==> src/rtl/des_pkg.sv <==
// Shared types and widths for the DES core arbiter slice.
package des_pkg;

   localparam int DES_BLK_W       = 64;
   localparam int DES_KEY_W       = 64;
   localparam int DES_TIMEOUT_DEF = 255;

   typedef enum logic [1:0] {
      IDLE,
      LAUNCH,
      WAIT,
      RESP
   } arb_state_t;

endpackage

==> src/rtl/des_core_arbiter_if.sv <==
// Requester/core bundle for des_core_arbiter.
// slave = arbiter side, master = requesters plus core.
interface des_core_arbiter_if #(
   parameter int N_REQ = 4
);
   import des_pkg::*;

   localparam int OW = (N_REQ > 1) ? $clog2(N_REQ) : 1;

   logic [N_REQ-1:0]           req_valid;
   logic [N_REQ-1:0]           req_ready;
   logic [N_REQ*DES_BLK_W-1:0] req_data;
   logic [N_REQ*DES_KEY_W-1:0] req_key;
   logic [N_REQ-1:0]           req_decrypt;
   logic [N_REQ-1:0]           rsp_valid;
   logic [N_REQ-1:0]           rsp_ready;
   logic [DES_BLK_W-1:0]       rsp_data;
   logic                       rsp_err;
   logic                       core_start;
   logic [DES_BLK_W-1:0]       core_data;
   logic [DES_KEY_W-1:0]       core_key;
   logic                       core_decrypt;
   logic                       core_done;
   logic [DES_BLK_W-1:0]       core_result;
   logic                       core_abort;
   logic                       busy;
   logic [OW-1:0]              owner;

   modport slave (
      input  req_valid, req_data, req_key, req_decrypt,
      input  rsp_ready, core_done, core_result,
      output req_ready, rsp_valid, rsp_data, rsp_err,
      output core_start, core_data, core_key, core_decrypt,
      output core_abort, busy, owner
   );

   modport master (
      output req_valid, req_data, req_key, req_decrypt,
      output rsp_ready, core_done, core_result,
      input  req_ready, rsp_valid, rsp_data, rsp_err,
      input  core_start, core_data, core_key, core_decrypt,
      input  core_abort, busy, owner
   );

endinterface

==> src/rtl/des_rr_pick.sv <==
// Combinational round-robin picker: first set req bit at or after rr_ptr.
module des_rr_pick #(
   parameter int N = 4,
   parameter int W = (N > 1) ? $clog2(N) : 1
) (
   input  logic [N-1:0] req,
   input  logic [W-1:0] rr_ptr,
   output logic [N-1:0] grant,
   output logic [W-1:0] idx,
   output logic         any
);

   logic [W:0] pos;

   // Descending scan so the smallest offset from rr_ptr is written last.
   always_comb begin
      grant = '0;
      idx   = '0;
      pos   = '0;
      any   = |req;
      for (int k = N - 1; k >= 0; k--) begin
         pos = {1'b0, rr_ptr} + (W+1)'(k);
         if (pos >= (W+1)'(N)) pos = pos - (W+1)'(N);
         if (req[pos[W-1:0]]) begin
            grant             = '0;
            grant[pos[W-1:0]] = 1'b1;
            idx               = pos[W-1:0];
         end
      end
   end

endmodule

==> src/rtl/des_core_arbiter.sv <==
// Round-robin arbiter sharing one iterative DES core among N_REQ requesters.
// Optional WAIT watchdog enabled by defining DES_ARB_TIMEOUT_EN.
module des_core_arbiter
   import des_pkg::*;
#(
   parameter int N_REQ          = 4,
   parameter int TIMEOUT_CYCLES = DES_TIMEOUT_DEF
) (
   input logic                 clk,
   input logic                 reset,
   des_core_arbiter_if.slave   bus
);

   localparam int OW = (N_REQ > 1) ? $clog2(N_REQ) : 1;

   arb_state_t           state;
   arb_state_t           state_n;
   logic [N_REQ-1:0]     grant;
   logic [OW-1:0]        pick;
   logic                 any;
   logic [OW-1:0]        rr_ptr;
   logic [OW-1:0]        owner;
   logic [DES_BLK_W-1:0] core_data;
   logic [DES_KEY_W-1:0] core_key;
   logic                 core_decrypt;
   logic [DES_BLK_W-1:0] rsp_data;
   logic                 rsp_err;
   logic                 tmo;
   logic                 core_abort;
   logic                 accept;
   logic                 rsp_take;

   des_rr_pick #(
      .N (N_REQ),
      .W (OW)
   ) u_pick (
      .req    (bus.req_valid),
      .rr_ptr (rr_ptr),
      .grant  (grant),
      .idx    (pick),
      .any    (any)
   );

   assign accept   = (state == IDLE) && any;
   assign rsp_take = (state == RESP) && bus.rsp_ready[owner];

`ifdef DES_ARB_TIMEOUT_EN
   localparam logic [15:0] TO_LIM = 16'(TIMEOUT_CYCLES);

   logic [15:0] wait_cnt;

   // A done in the limit cycle wins over the watchdog.
   assign tmo = (state == WAIT) && !bus.core_done && (wait_cnt == TO_LIM);

   always_ff @(posedge clk) begin
      if (reset) begin
         wait_cnt   <= '0;
         core_abort <= 1'b0;
      end else begin
         core_abort <= tmo;
         if (state == LAUNCH) wait_cnt <= '0;
         else if (state == WAIT) wait_cnt <= wait_cnt + 16'd1;
      end
   end
`else
   localparam int unused_timeout = TIMEOUT_CYCLES;

   assign tmo        = 1'b0;
   assign core_abort = 1'b0;
`endif

   always_ff @(posedge clk) begin
      if (reset) state <= IDLE;
      else       state <= state_n;
   end

   always_comb begin
      state_n = state;
      unique case (state)
         IDLE:    if (any) state_n = LAUNCH;
         LAUNCH:  state_n = WAIT;
         WAIT:    if (bus.core_done || tmo) state_n = RESP;
         RESP:    if (bus.rsp_ready[owner]) state_n = IDLE;
         default: state_n = IDLE;
      endcase
   end

   always_comb begin
      bus.req_ready  = (state == IDLE) ? grant : '0;
      bus.rsp_valid  = '0;
      if (state == RESP) bus.rsp_valid[owner] = 1'b1;
      bus.core_start = (state == LAUNCH);
      bus.busy       = (state != IDLE);
   end

   always_ff @(posedge clk) begin
      if (reset) begin
         rr_ptr       <= '0;
         owner        <= '0;
         core_data    <= '0;
         core_key     <= '0;
         core_decrypt <= 1'b0;
         rsp_data     <= '0;
         rsp_err      <= 1'b0;
      end else begin
         if (accept) begin
            owner        <= pick;
            core_data    <= bus.req_data[pick*DES_BLK_W +: DES_BLK_W];
            core_key     <= bus.req_key[pick*DES_KEY_W +: DES_KEY_W];
            core_decrypt <= bus.req_decrypt[pick];
         end
         if (state == WAIT) begin
            if (bus.core_done) begin
               rsp_data <= bus.core_result;
               rsp_err  <= 1'b0;
            end else if (tmo) begin
               rsp_data <= '0;
               rsp_err  <= 1'b1;
            end
         end
         if (rsp_take)
            rr_ptr <= (owner == OW'(N_REQ - 1)) ? '0 : owner + 1'b1;
      end
   end

   assign bus.owner        = owner;
   assign bus.core_data    = core_data;
   assign bus.core_key     = core_key;
   assign bus.core_decrypt = core_decrypt;
   assign bus.rsp_data     = rsp_data;
   assign bus.rsp_err      = rsp_err;
   assign bus.core_abort   = core_abort;

endmodule

==> src/flat_wrapper.sv <==
// flat-port wrapper written by rule: the top's interface ports become plain ports
module des_core_arbiter_flat import des_pkg::*;
#(
   parameter int N_REQ          = 4,
   parameter int TIMEOUT_CYCLES = DES_TIMEOUT_DEF
)
  (clk, reset, bus_req_valid, bus_req_data, bus_req_key, bus_req_decrypt, bus_rsp_ready, bus_core_done, bus_core_result, bus_req_ready, bus_rsp_valid, bus_rsp_data, bus_rsp_err, bus_core_start, bus_core_data, bus_core_key, bus_core_decrypt, bus_core_abort, bus_busy, bus_owner);
  des_core_arbiter_if #(.N_REQ(N_REQ)) bus_i ();
  input logic clk;
  input logic reset;
  input wire logic [$bits(bus_i.req_valid)-1:0] bus_req_valid;
  input wire logic [$bits(bus_i.req_data)-1:0] bus_req_data;
  input wire logic [$bits(bus_i.req_key)-1:0] bus_req_key;
  input wire logic [$bits(bus_i.req_decrypt)-1:0] bus_req_decrypt;
  input wire logic [$bits(bus_i.rsp_ready)-1:0] bus_rsp_ready;
  input wire logic [$bits(bus_i.core_done)-1:0] bus_core_done;
  input wire logic [$bits(bus_i.core_result)-1:0] bus_core_result;
  output wire logic [$bits(bus_i.req_ready)-1:0] bus_req_ready;
  output wire logic [$bits(bus_i.rsp_valid)-1:0] bus_rsp_valid;
  output wire logic [$bits(bus_i.rsp_data)-1:0] bus_rsp_data;
  output wire logic [$bits(bus_i.rsp_err)-1:0] bus_rsp_err;
  output wire logic [$bits(bus_i.core_start)-1:0] bus_core_start;
  output wire logic [$bits(bus_i.core_data)-1:0] bus_core_data;
  output wire logic [$bits(bus_i.core_key)-1:0] bus_core_key;
  output wire logic [$bits(bus_i.core_decrypt)-1:0] bus_core_decrypt;
  output wire logic [$bits(bus_i.core_abort)-1:0] bus_core_abort;
  output wire logic [$bits(bus_i.busy)-1:0] bus_busy;
  output wire logic [$bits(bus_i.owner)-1:0] bus_owner;
  assign bus_i.req_valid = bus_req_valid;
  assign bus_i.req_data = bus_req_data;
  assign bus_i.req_key = bus_req_key;
  assign bus_i.req_decrypt = bus_req_decrypt;
  assign bus_i.rsp_ready = bus_rsp_ready;
  assign bus_i.core_done = bus_core_done;
  assign bus_i.core_result = bus_core_result;
  assign bus_req_ready = bus_i.req_ready;
  assign bus_rsp_valid = bus_i.rsp_valid;
  assign bus_rsp_data = bus_i.rsp_data;
  assign bus_rsp_err = bus_i.rsp_err;
  assign bus_core_start = bus_i.core_start;
  assign bus_core_data = bus_i.core_data;
  assign bus_core_key = bus_i.core_key;
  assign bus_core_decrypt = bus_i.core_decrypt;
  assign bus_core_abort = bus_i.core_abort;
  assign bus_busy = bus_i.busy;
  assign bus_owner = bus_i.owner;
  des_core_arbiter #(.N_REQ(N_REQ), .TIMEOUT_CYCLES(TIMEOUT_CYCLES)) u_core (.clk(clk), .reset(reset), .bus(bus_i));
endmodule
==> config.mk <==
export PLATFORM = ihp-sg13g2
export DESIGN_NAME = des_core_arbiter_flat
export DESIGN_NICKNAME = d
export VERILOG_FILES = /design/src/rtl/des_pkg.sv /design/src/rtl/des_core_arbiter_if.sv /design/src/rtl/des_rr_pick.sv /design/src/rtl/des_core_arbiter.sv /design/src/flat_wrapper.sv
export SDC_FILE = /design/constraint.sdc
export NUM_CORES = 1
export LEC_CHECK = 0
export ABC_AREA = 0
export BUFFER_PORTS_ARGS = -buffer_cell sg13g2_buf_2
export CAP_MARGIN = 20
export CORE_AREA = 20 20 251 254
export DETAILED_ROUTE_END_ITERATION = 10
export DIE_AREA = 0 0 271 274
export GPL_ROUTABILITY_DRIVEN = 0
export PLACE_DENSITY = 0.7
export SLEW_MARGIN = 20
export SYNTH_ARGS = -nofsm -noshare
export SYNTH_HDL_FRONTEND = slang
export SYNTH_HIERARCHICAL = 1
export SYNTH_SLANG_ARGS = --single-unit
==> constraint.sdc <==
create_clock -name clk -period 4.3 [get_ports clk]
set_input_delay 0.86 -clock clk [delete_from_list [all_inputs] [get_ports clk]]
set_output_delay 0.86 -clock clk [all_outputs]
set_load 0.05 [all_outputs]
==> flow_summary_export.csv, run 1 <==
group,metric,value,unit
timing,skew,0.00575,ns
logic_synthesis,synthTopCellsByCount,"dfrbpq_1, nand2_1, and2_1, a21o_1, mux4_1",
timing,tightest_slew,0.567,ns
min_path,worstHoldEndpoint,"u_core/bus.rsp_data[7]$_SDFFE_PP0P_",
logic_synthesis,yosysMostFrequentCell,"dfrbpq_1",
cells_and_area,finalInstanceArea,30800,µm²
logic_synthesis,synth_comb_area_leader,"multiplexers",
grt,grt_usage,0.126,
timing,fin_setup_tns,0,ns
cells_and_area,diodes,0,
status,violations,"max-fanout violations",
logic_synthesis,synth_area_per_cell,22.3,µm²
setup_path,reg2reg_depth,9,
drt,drtIter0Drc,488,
drt,wl_per_cell,36.8,µm
drt,drt-total-wl,74400,µm
floorplan,num_rows,61,
pwr,irDropWorstVdd,2900,µV
drt,ant_nets,0,
logic_synthesis,synth-seq-cells,199,
logic_synthesis,netlist_instances,946,
grt,metal2_usage,0.281,
setup_path,regToRegStartpoint,"u_core/rr_ptr[1]$_SDFFE_PP0P_",
min_path,hold_path_class,"flop to flop",
grt,use_metal3,0.226,
min_path,hp-start,"u_core/bus.rsp_data[7]$_SDFFE_PP0P_",
setup_path,r2r_end,"u_core/bus.core_key[2]$_SDFFE_PP0P_",
placement,portBuffers,795,
floorplan,ioPinCount,798,
setup_path,crit_type,"input port to output port",
run,maxCapViolCount,0,
grt,grt.busiest_layer,"Metal2",
floorplan,die_x,271,µm
logic_synthesis,ys_top_cells_by_area,"dfrbpq_1, mux4_1, a21o_1",
clock_tree,clk_pin_slew,0.03,ns
setup_path,required,3.44,ns
setup_path,cp-start-kind,"input port",
pwr,cell_internal_pwr,4.56,mW
logic_synthesis,synthXorXnorAreaFrac,0.000688,
timing,slew_headroom,0.774,
floorplan,die_y,274,µm
pwr,switching_power,1.56,mW
drt,vias,10969,
logic_synthesis,synth-compound-area-share,0.116,
clock_tree,clk_path_buf_depth,3,
logic_synthesis,netlist_area,21100,µm²
logic_synthesis,synth_flop_cell,"dfrbpq_1",
clock_tree,ctsResizeCount,0,
logic_synthesis,muxShareOfSynthArea,0.236,
grt,grt_use_metal4,0.000802,
grt,grt_max_degree,17,
timing,max_freq,418,MHz
timing,maxSlewViolCount,0,
cells_and_area,nNetsFinal,2609,
logic_synthesis,ys_types,32,
clock_tree,cts_made_buffers,49,
pwr,leakage,1620,nW
pwr,p_seq_frac,0.476,
drt,vias_per_cell,5.42,
timing,drv_fanout,1,
timing,rsz0062_at_grt,"false",
cells_and_area,fin_cells,2023,
logic_synthesis,ys_seq_area_frac,0.462,
placement,dpl.hpwl,64900,µm
floorplan,core_region_area,53100,µm²
floorplan,dieArea,74300,µm²
pwr,powerDensity,199,nW/µm²
pwr,sw_frac_of_total,0.255,
logic_synthesis,yosys.area_share.simple,0.117,
grt,antenna_found_initial,0,
clock_tree,cts_tree,"built",
pwr,combPwrFrac,0.244,
cells_and_area,syn_to_final_growth,46.0,%
min_path,holdPathStages,2,
placement,placedCellCount,1967,
clock_tree,h-tree-depth,5,
setup_path,end_kind,"output port",
cells_and_area,drive_above_1_share,0.427,
floorplan,tapCellCount,0,
grt,overflow,0,
grt,grt_first_pass_wirelength,103000,µm
timing,timing.final.crit_share,0.557,
timing,fin_crit,2.39,ns
logic_synthesis,synth_top_area_cell,"dfrbpq_1",
setup_path,rrSetupSlack,2.21,ns
timing,timing.final.hold_violations,0,
timing,hold_slack,0.299,ns
clock_tree,insertion_delay,0.37,ns
floorplan,initial_core_util,0.397,
clock_tree,cts_setup_buffers,0,
pwr,p_clk_frac,0.279,
drt,first_pass_iters,4,
status,status,"complete, but fails checks",
clock_tree,cts.sinks,199,
logic_synthesis,netlist.area_leader.share,0.462,
setup_path,cp.arrival,1.53,ns
placement,placed_area,29300,µm²
clock_tree,cts-root-buf,"buf_8",
timing,finalSetupViolations,0,
setup_path,cp_max_fo,5,
drt,route.detailed.drc,0,
grt,grt_pass1_vias,12288,
logic_synthesis,ys_warn_count,5,
clock_tree,cts_hold_buf,0,
critical path, cell delays in order:
cell and delay (ns):
buf_2 0.09, nor2_1 0.12, o21ai_1 0.09, a21oi_1 0.09, and2_1 0.13, buf_2 0.16
how the worst max path moves through the flow:
| stage | start | to | slack, ns | cells past startpoint |
|---|---|---|---|---|
| after floorplan | bus_req_valid[1] | bus_req_ready[0] | 2.09 | 4 |
| after global placement | bus_req_valid[0] | u_core/bus.core_key[22]$_SDFFE_PP0P_ | 1.51 | 9 |
| after detailed placement | bus_req_valid[0] | u_core/bus.core_key[2]$_SDFFE_PP0P_ | 1.49 | 9 |
| after CTS | bus_req_valid[0] | u_core/bus.core_key[2]$_SDFFE_PP0P_ | 1.87 | 9 |
| after global routing | bus_req_valid[0] | u_core/bus.core_key[18]$_SDFFE_PP0P_ | 1.75 | 9 |
| final | bus_req_valid[0] | bus_req_ready[2] | 1.91 | 6 |
through the flow:
stage	utilization	setup WS [ns]	total power, mW
detailed placement	0.551	1.49	4.43
global placement	0.551	1.51	4.42
CTS	0.580	1.87	6.15
finish	0.580	1.91	6.12
global route	0.580	1.75	6.31
floorplan	-	2.09	3.96
registers in the layout, summed over array words and instances, names as in the netlist:
register	cells
u_core/bus.core_data	64
u_core/bus.core_decrypt	1
u_core/bus.core_key	64
u_core/bus.owner	2
u_core/bus.rsp_data	64
u_core/rr_ptr	2
u_core/state	2
cells in the final DEF (no fill, tap or decap), types with 2 or more instances in the layout:
cell | Yosys | routed
mux4_1 | 129 | 129
inv_1 | 9 | 16
a21o_1 | 130 | 130
nand2_1 | 136 | 136
buf_2 | 25 | 807
buf_1 | 30 | 100
or2_1 | 2 | 2
nor2b_1 | 2 | 2
tiehi | 1 | 199
nor2_2 | 2 | 2
nand4_1 | 2 | 2
tielo | 1 | 2
dfrbpq_1 | 199 | 199
mux2_1 | 3 | 3
and3_1 | 2 | 2
nor2_1 | 9 | 9
nand2b_1 | 3 | 3
nand3_1 | 5 | 5
a21oi_1 | 72 | 72
and2_1 | 134 | 134
o21ai_1 | 9 | 9
buf_8 | 14 | 34
a221oi_1 | 2 | 2
buf_16 | 11 | 16
metal layers:
metal / wire [µm] / part of all wire / vias to the layer above
Metal5: 0 / 0 / -
Metal4: 886 / 0.012 / 0
Metal3: 37100 / 0.50 / 140
Metal2: 36400 / 0.49 / 5158
Metal1: - / - / 5671
layout make-up:
class                   instances  area, µm²
clock buffers                  49       1500
tie cells                     201       1460
flip-flops and latches        199       9750
repair buffers                909       8080
multi-input cells             648       9900
inverters                      10       56.2
fillers                      2813      22300
clock inverters                 7       38.1
cells by family (layout without fill, tap and decap cells):
group                  Yosys count  in the layout
multiplexers                   132            132
other                            2            201
AO/OA/AOI/OAI                  215            215
buffers and inverters           97            975
AND/OR/NAND/NOR                300            300
XOR/XNOR                         1              1
flip-flops                     199            199
power groups by stage:
| stage | logic [mW] | registers [mW] | clock network (mW) |
|---|---|---|---|
| 2_1_floorplan | 0.668 | 3.30 | 0 |
| 3_3_place_gp | 1.48 | 2.93 | 0 |
| 3_5_place_dp | 1.49 | 2.94 | 0 |
| 4_1_cts | 1.50 | 2.92 | 1.74 |
| 5_1_grt | 1.57 | 2.93 | 1.81 |
| 6_report | 1.50 | 2.91 | 1.71 |
Power figures use the tool's default switching activity.
==> inputs of run 2 (changes only) <==
--- a/config.mk
+++ b/config.mk
@@ -5,14 +5,15 @@
 export SDC_FILE = /design/constraint.sdc
 export NUM_CORES = 1
 export LEC_CHECK = 0
-export ABC_AREA = 0
+export ABC_AREA = 1
 export BUFFER_PORTS_ARGS = -buffer_cell sg13g2_buf_2
 export CAP_MARGIN = 20
-export CORE_AREA = 20 20 251 254
+export CORE_ASPECT_RATIO = 0.7
+export CORE_MARGIN = 20
+export CORE_UTILIZATION = 43
 export DETAILED_ROUTE_END_ITERATION = 10
-export DIE_AREA = 0 0 271 274
 export GPL_ROUTABILITY_DRIVEN = 0
-export PLACE_DENSITY = 0.7
+export PLACE_DENSITY = 0.76
 export SLEW_MARGIN = 20
 export SYNTH_ARGS = -nofsm -noshare
 export SYNTH_HDL_FRONTEND = slang
==> constraint.sdc (replaced) <==
create_clock -name clk -period 2.2 [get_ports clk]
set_input_delay 0.44 -clock clk [delete_from_list [all_inputs] [get_ports clk]]
set_output_delay 0.44 -clock clk [all_outputs]
set_load 0.05 [all_outputs]
==> flow_summary_export.csv, run 2 <==
group,metric,value,unit
status,status,"complete, but fails checks",
status,violations,"max-fanout violations",
timing,setup_slack,0.107,ns
setup_path,reg2reg_depth,15,
floorplan,die_y,234,µm
drt,route.detailed.drc,0,
min_path,holdPathStages,2,
pwr,power.total,12.8,mW
logic_synthesis,ys_types,26,
floorplan,ioPinCount,798,
setup_path,cp-start-kind,"flop",
timing,finalSetupViolations,0,
timing,timing.final.crit_share,0.951,
timing,hold_slack,0.227,ns
drt,route.metal3.wl,40100,µm
logic_synthesis,synth_top_area_cell,"dfrbpq_1",
clock_tree,clk_path_buf_depth,3,
timing,fin_setup_tns,0,ns
clock_tree,cts_made_buffers,49,
logic_synthesis,netlist_instances,1588,
timing,timing.final.hold_violations,0,
drt,first_pass_iters,5,
setup_path,crit_path_cell_trace,"buf_8 > buf_1 > nor2_2 > nor3_2 > nor2_2 > nand2_2 > nand2_2 > nand3_1 > nand2_1 > nand2_1 > nand2_1 > nor2b_1 > buf_2",
setup_path,crit_buf_inv,3,
logic_synthesis,synth_area_per_cell,14.6,µm²
clock_tree,cts-root-buf,"buf_8",
logic_synthesis,ys_seq_area_frac,0.421,
setup_path,required,1.76,ns
drt,vias_per_cell,5.78,
run,maxCapViolCount,0,
floorplan,initial_core_util,0.443,
grt,antenna_found_initial,0,
drt,drtIter0Drc,1353,
placement,dpl.hpwl,78200,µm
logic_synthesis,synthTopCellsByCount,"a21oi_1, o21ai_1, inv_1, dfrbpq_1, nand2b_1",
cells_and_area,fillers,2718,
drt,drt-total-wl,89200,µm
clock_tree,cts_tree,"built",
timing,maxSlewViolCount,0,
drt,wl_metal4,4400,µm
setup_path,max_stage_delay,0.21,ns
clock_tree,h-tree-depth,5,
timing,drv_fanout,1,
timing,skew,0.00601,ns
cells_and_area,finalInstanceArea,34200,µm²
timing,rsz0062_at_grt,"false",
clock_tree,insertion_delay,0.37,ns
floorplan,die_x,317,µm
grt,grt_first_pass_wirelength,126000,µm
min_path,hold_path_class,"input port to flop",
cells_and_area,drive_above_1_share,0.344,
setup_path,cp.arrival,1.65,ns
logic_synthesis,yosysMostFrequentCell,"a21oi_1",
drt,wl_metal2,44400,µm
grt,overflow,0,
setup_path,cp_max_fo,8,
cells_and_area,nNetsFinal,3341,
placement,place_ws,-0.0929,ns
setup_path,end_kind,"output port",
floorplan,dieArea,74300,µm²
clock_tree,cts.sinks,199,
floorplan,tapCellCount,0,
logic_synthesis,ys_warn_count,5,
logic_synthesis,synth-seq-cells,199,
cells_and_area,reg_top3,"u_core/bus.core_data: 64 flops, u_core/bus.core_key: 64 flops, u_core/bus.rsp_data: 64 flops",
setup_path,cp.depth,13,
timing,max_freq,478,MHz
grt,grt_max_degree,17,
setup_path,crit_slowest_cell,"dfrbpq_1",
cells_and_area,syn_to_final_growth,47.4,%
pwr,powerDensity,375,nW/µm²
grt,grt_usage,0.151,
cells_and_area,final_common_cell,"buf_2",
cells_and_area,layout_common_cells,"buf_2, a21oi_1, o21ai_1",
placement,portBuffers,795,
cells_and_area,diodes,0,
timing,slew_headroom,0.813,
logic_synthesis,netlist_area,23200,µm²
placement,placed_area,32600,µm²
floorplan,num_rows,50,
drt,wl_per_cell,32.4,µm
floorplan,core_region_area,52300,µm²
timing,fin_crit,2.09,ns
drt,vias,15933,
pwr,irDropWorstVdd,20800,µV
setup_path,crit_family,"simple AND/OR/NAND/NOR gates",
timing,tightest_slew,0.469,ns
pwr,leakage,1380,nW
drt,top_layer,"Metal5",
setup_path,cp_common_cell,"nand2_1",
logic_synthesis,ys_top_cells_by_area,"dfrbpq_1, a21oi_1, mux2_1",
drt,ant_nets,0,
clock_tree,clk_pin_slew,0.03,ns
clock_tree,cts_setup_buffers,0,
logic_synthesis,synth_flop_cell,"dfrbpq_1",
setup_path,crit_type,"flop to output port",
grt,grt_pass1_vias,15962,
logic_synthesis,netlist.area_leader.share,0.421,
==> run 2: repair_timing <==
action / in CTS / in global routing
setup endpoints to repair: 0 / 82
gates resized for setup: 0 / 12
hold buffers: 0 / 0
==> run 2: stage by stage <==
| step | instances | utilization |
|---|---|---|
| final | 2755 | 0.652 |
| after global routing | 2755 | 0.652 |
| after CTS | 2755 | 0.651 |
| after detailed placement | 2699 | 0.622 |
| after global placement | 2697 | 0.622 |
| after floorplan | 1787 | - |
==> run 2: cell type report <==
cell class	count	area, µm²	share of cell area
timing repair buffer	1055	9610	0.281
clock buffer	49	1500	0.0440
tie	201	1460	0.0427
multi-input combinational	1033	10600	0.310
clock inverter	7	38.1	0.00112
inverter	211	1200	0.0350
sequential	199	9750	0.285
==> run 2: report_power, final <==
| group | internal (mW) | switching, mW | total [mW] |
|---|---|---|---|
| Clock | 2.17 | 1.12 | 3.29 |
| Sequential | 5.51 | 0.190 | 5.70 |
| Combinational | 1.44 | 2.39 | 3.83 |
==> run 2: logic make-up (layout without fill, tap and decap cells) <==
family / after synthesis / after routing / share of synthesized area
AND/OR/NAND/NOR: 249 / 249 / 0.0936
buffers and inverters: 354 / 1322 / 0.122
flip-flops: 199 / 199 / 0.421
XOR/XNOR: 1 / 1 / 0.000627
AO/OA/AOI/OAI: 664 / 664 / 0.269
multiplexers: 119 / 119 / 0.0932
other: 2 / 201 / 0.000627
==> run 2: worst reg2reg max path, delay by kind of cell (launching register included) <==
family | cells | stage delay (ns)
AO/OA/AOI/OAI | 5 | 0.52
buffers and inverters | 5 | 0.65
flip-flops | 1 | 0.22
AND/OR/NAND/NOR | 5 | 0.49
==> run 2: path summary, 6_finish.rpt <==
| kind | to | slack, ns | startpoint |
|---|---|---|---|
| worst max-delay path | bus_req_ready[3] | 0.11 | u_core/rr_ptr[0]$_SDFFE_PP0P_ |
| worst min-delay path | u_core/state[0]$_SDFFE_PP0P_ | 0.23 | reset |
| worst max register to register | u_core/bus.core_data[0]$_SDFFE_PP0P_ | 0.18 | u_core/rr_ptr[0]$_SDFFE_PP0P_ |
| worst min register to register | u_core/bus.core_data[51]$_SDFFE_PP0P_ | 0.33 | u_core/bus.core_data[51]$_SDFFE_PP0P_ |
==> run 2: layer usage <==
metal,up-vias,GRT usage
Metal5,-,0.00209
Metal4,18,0.00654
Metal3,688,0.246
Metal2,7525,0.362
Metal1,7702,-
==> inputs of run 3 (changes only) <==
--- a/config.mk
+++ b/config.mk
@@ -10,7 +10,7 @@
 export CAP_MARGIN = 20
 export CORE_ASPECT_RATIO = 0.7
 export CORE_MARGIN = 20
-export CORE_UTILIZATION = 43
+export CORE_UTILIZATION = 45
 export DETAILED_ROUTE_END_ITERATION = 10
 export GPL_ROUTABILITY_DRIVEN = 0
 export PLACE_DENSITY = 0.76
==> constraint.sdc (replaced) <==
create_clock -name clk -period 2.3 [get_ports clk]
set_input_delay 0.46 -clock clk [delete_from_list [all_inputs] [get_ports clk]]
set_output_delay 0.46 -clock clk [all_outputs]
set_load 0.05 [all_outputs]
==> flow_summary_export.csv, run 3 (same netlist as run 2, synthesis figures left out) <==
group,metric,value,unit
placement,dpl.hpwl,78700,µm
drt,ant_nets,0,
floorplan,tapCellCount,0,
placement,placed_area,32400,µm²
cells_and_area,drive_above_1_share,0.334,
clock_tree,cts_setup_buffers,0,
timing,drv_fanout,1,
clock_tree,cts-root-buf,"buf_8",
grt,grt_first_pass_wirelength,125000,µm
floorplan,core_region_area,50100,µm²
pwr,leakage,1250,nW
timing,timing.final.crit_share,0.938,
setup_path,cp_max_fo,8,
clock_tree,cts_tree,"built",
clock_tree,insertion_delay,0.38,ns
drt,drtIter0Drc,1440,
setup_path,crit_type,"flop to output port",
min_path,hold_path_class,"input port to flop",
setup_path,required,1.84,ns
drt,first_pass_iters,5,
drt,vias,16063,
drt,route.detailed.drc,0,
floorplan,num_rows,49,
clock_tree,h-tree-depth,5,
setup_path,cp.arrival,1.70,ns
grt,grt_max_degree,17,
floorplan,dieArea,71500,µm²
drt,vias_per_cell,5.84,
timing,max_freq,463,MHz
drt,wl_per_cell,32.7,µm
grt,grt_usage,0.157,
timing,fin_setup_tns,0,ns
clock_tree,clk_pin_slew,0.03,ns
timing,slew_headroom,0.860,
grt,antenna_found_initial,0,
cells_and_area,final_common_cell,"buf_2",
setup_path,startpoint,"u_core/rr_ptr[0]$_SDFFE_PP0P_",
timing,maxSlewViolCount,0,
min_path,hp-start,"bus_core_result[3]",
drt,drt-total-wl,89900,µm
cells_and_area,diodes,0,
cells_and_area,layout_common_cells,"buf_2, a21oi_1, o21ai_1",
grt,overflow,0,
grt,grt_pass1_vias,15864,
floorplan,die_x,311,µm
floorplan,ioPinCount,798,
pwr,irDropWorstVdd,11500,µV
status,violations,"max-fanout violations",
floorplan,initial_core_util,0.462,
cells_and_area,syn_to_final_growth,46.7,%
clock_tree,clk_path_buf_depth,3,
setup_path,regToRegStartpoint,"u_core/rr_ptr[0]$_SDFFE_PP0P_",
setup_path,cp-start-kind,"flop",
cells_and_area,fillers,2559,
clock_tree,cts_made_buffers,49,
timing,fin_crit,2.16,ns
cells_and_area,reg_top3,"u_core/bus.core_data: 64 flops, u_core/bus.core_key: 64 flops, u_core/bus.rsp_data: 64 flops",
status,status,"complete, but fails checks",
timing,tightest_slew,0.351,ns
run,maxCapViolCount,0,
pwr,powerDensity,360,nW/µm²
timing,rsz0062_at_grt,"false",
floorplan,die_y,230,µm
cells_and_area,nNetsFinal,3335,
cells_and_area,finalInstanceArea,34000,µm²
setup_path,end_kind,"output port",
placement,portBuffers,795,
timing,finalSetupViolations,0,
clock_tree,cts.sinks,199,
timing,skew,0.00475,ns
timing,timing.final.hold_violations,0,
==> run 3: changes by cell type in the layout (fill, tap and decap cells not counted), moves of 2 or more <==
| cell | before | now |
|---|---|---|
| buf_4 | 10 | 8 |
| nor2b_2 | 2 | 0 |
| buf_2 | 838 | 816 |
| buf_1 | 185 | 208 |
| nor2b_1 | 4 | 6 |
| buf_8 | 55 | 49 |
==> run 3: power breakdown <==
part	switching (mW)	internal [mW]
combinational	2.29	1.35
sequential	0.186	5.27
clock	1.08	2.07
total	3.55	8.69
==> run 3: stage by stage <==
stage | hold WS, ns | total power, mW | utilization | worst slack (ns) | std cells
3_3_place_gp | 0.317 | 8.99 | 0.647 | 0.139 | 2693
3_5_place_dp | 0.318 | 9.07 | 0.647 | 0.120 | 2693
5_1_grt | 0.209 | 12.7 | 0.678 | 0.0123 | 2749
2_1_floorplan | 0.323 | 7.70 | - | 0.515 | 1787
4_1_cts | 0.215 | 12.2 | 0.678 | 0.0669 | 2749
6_report | 0.251 | 12.2 | 0.678 | 0.142 | 2749
==> run 3: cell type report <==
cell class	count	area [µm²]	share of cell area
clock buffers	49	1500	0.0443
clock inverters	7	38.1	0.00112
inverters	211	1200	0.0352
multi-input cells	1033	10600	0.311
flip-flops and latches	199	9750	0.287
tie cells	201	1460	0.0429
repair buffers	1049	9450	0.278
==> run 3: final timing paths <==
kind / depth (start not counted) / end / slack, ns
worst max-delay path: 13 / bus_req_ready[2] / 0.14
worst min register to register: 2 / u_core/bus.core_key[52]$_SDFFE_PP0P_ / 0.33
worst min-delay path: 3 / u_core/bus.rsp_data[3]$_SDFFE_PP0P_ / 0.25
worst max register to register: 18 / u_core/bus.core_data[42]$_SDFFE_PP0P_ / 0.23
==> run 3: critical path, cell delays in order, from the launching register on <==
cell      delay (ns)
dfrbpq_1        0.21
buf_4           0.17
nand2_1         0.09
nand2_2         0.05
nor2_2          0.05
nor2_2          0.09
nand3_1         0.09
nand2_1         0.05
nand2_1         0.07
nand2_1         0.06
nand2_1         0.05
nand2_1         0.04
nor2b_1         0.14
buf_2           0.18
==> run 3: routing by layer <==
| layer | up-vias | wire, µm | share of wire | track usage |
|---|---|---|---|---|
| Metal2 | 7534 | 43300 | 0.48 | 0.370 |
| Metal1 | 7698 | - | - | - |
| Metal5 | - | 236 | 0.0026 | 0 |
| Metal4 | 30 | 5280 | 0.059 | 0.00939 |
| Metal3 | 801 | 41100 | 0.46 | 0.262 |
==> run 3: what timing repair did <==
item,in CTS,in global routing
hold buffers,0,0
setup endpoints to repair,0,4
gates resized for setup,0,3
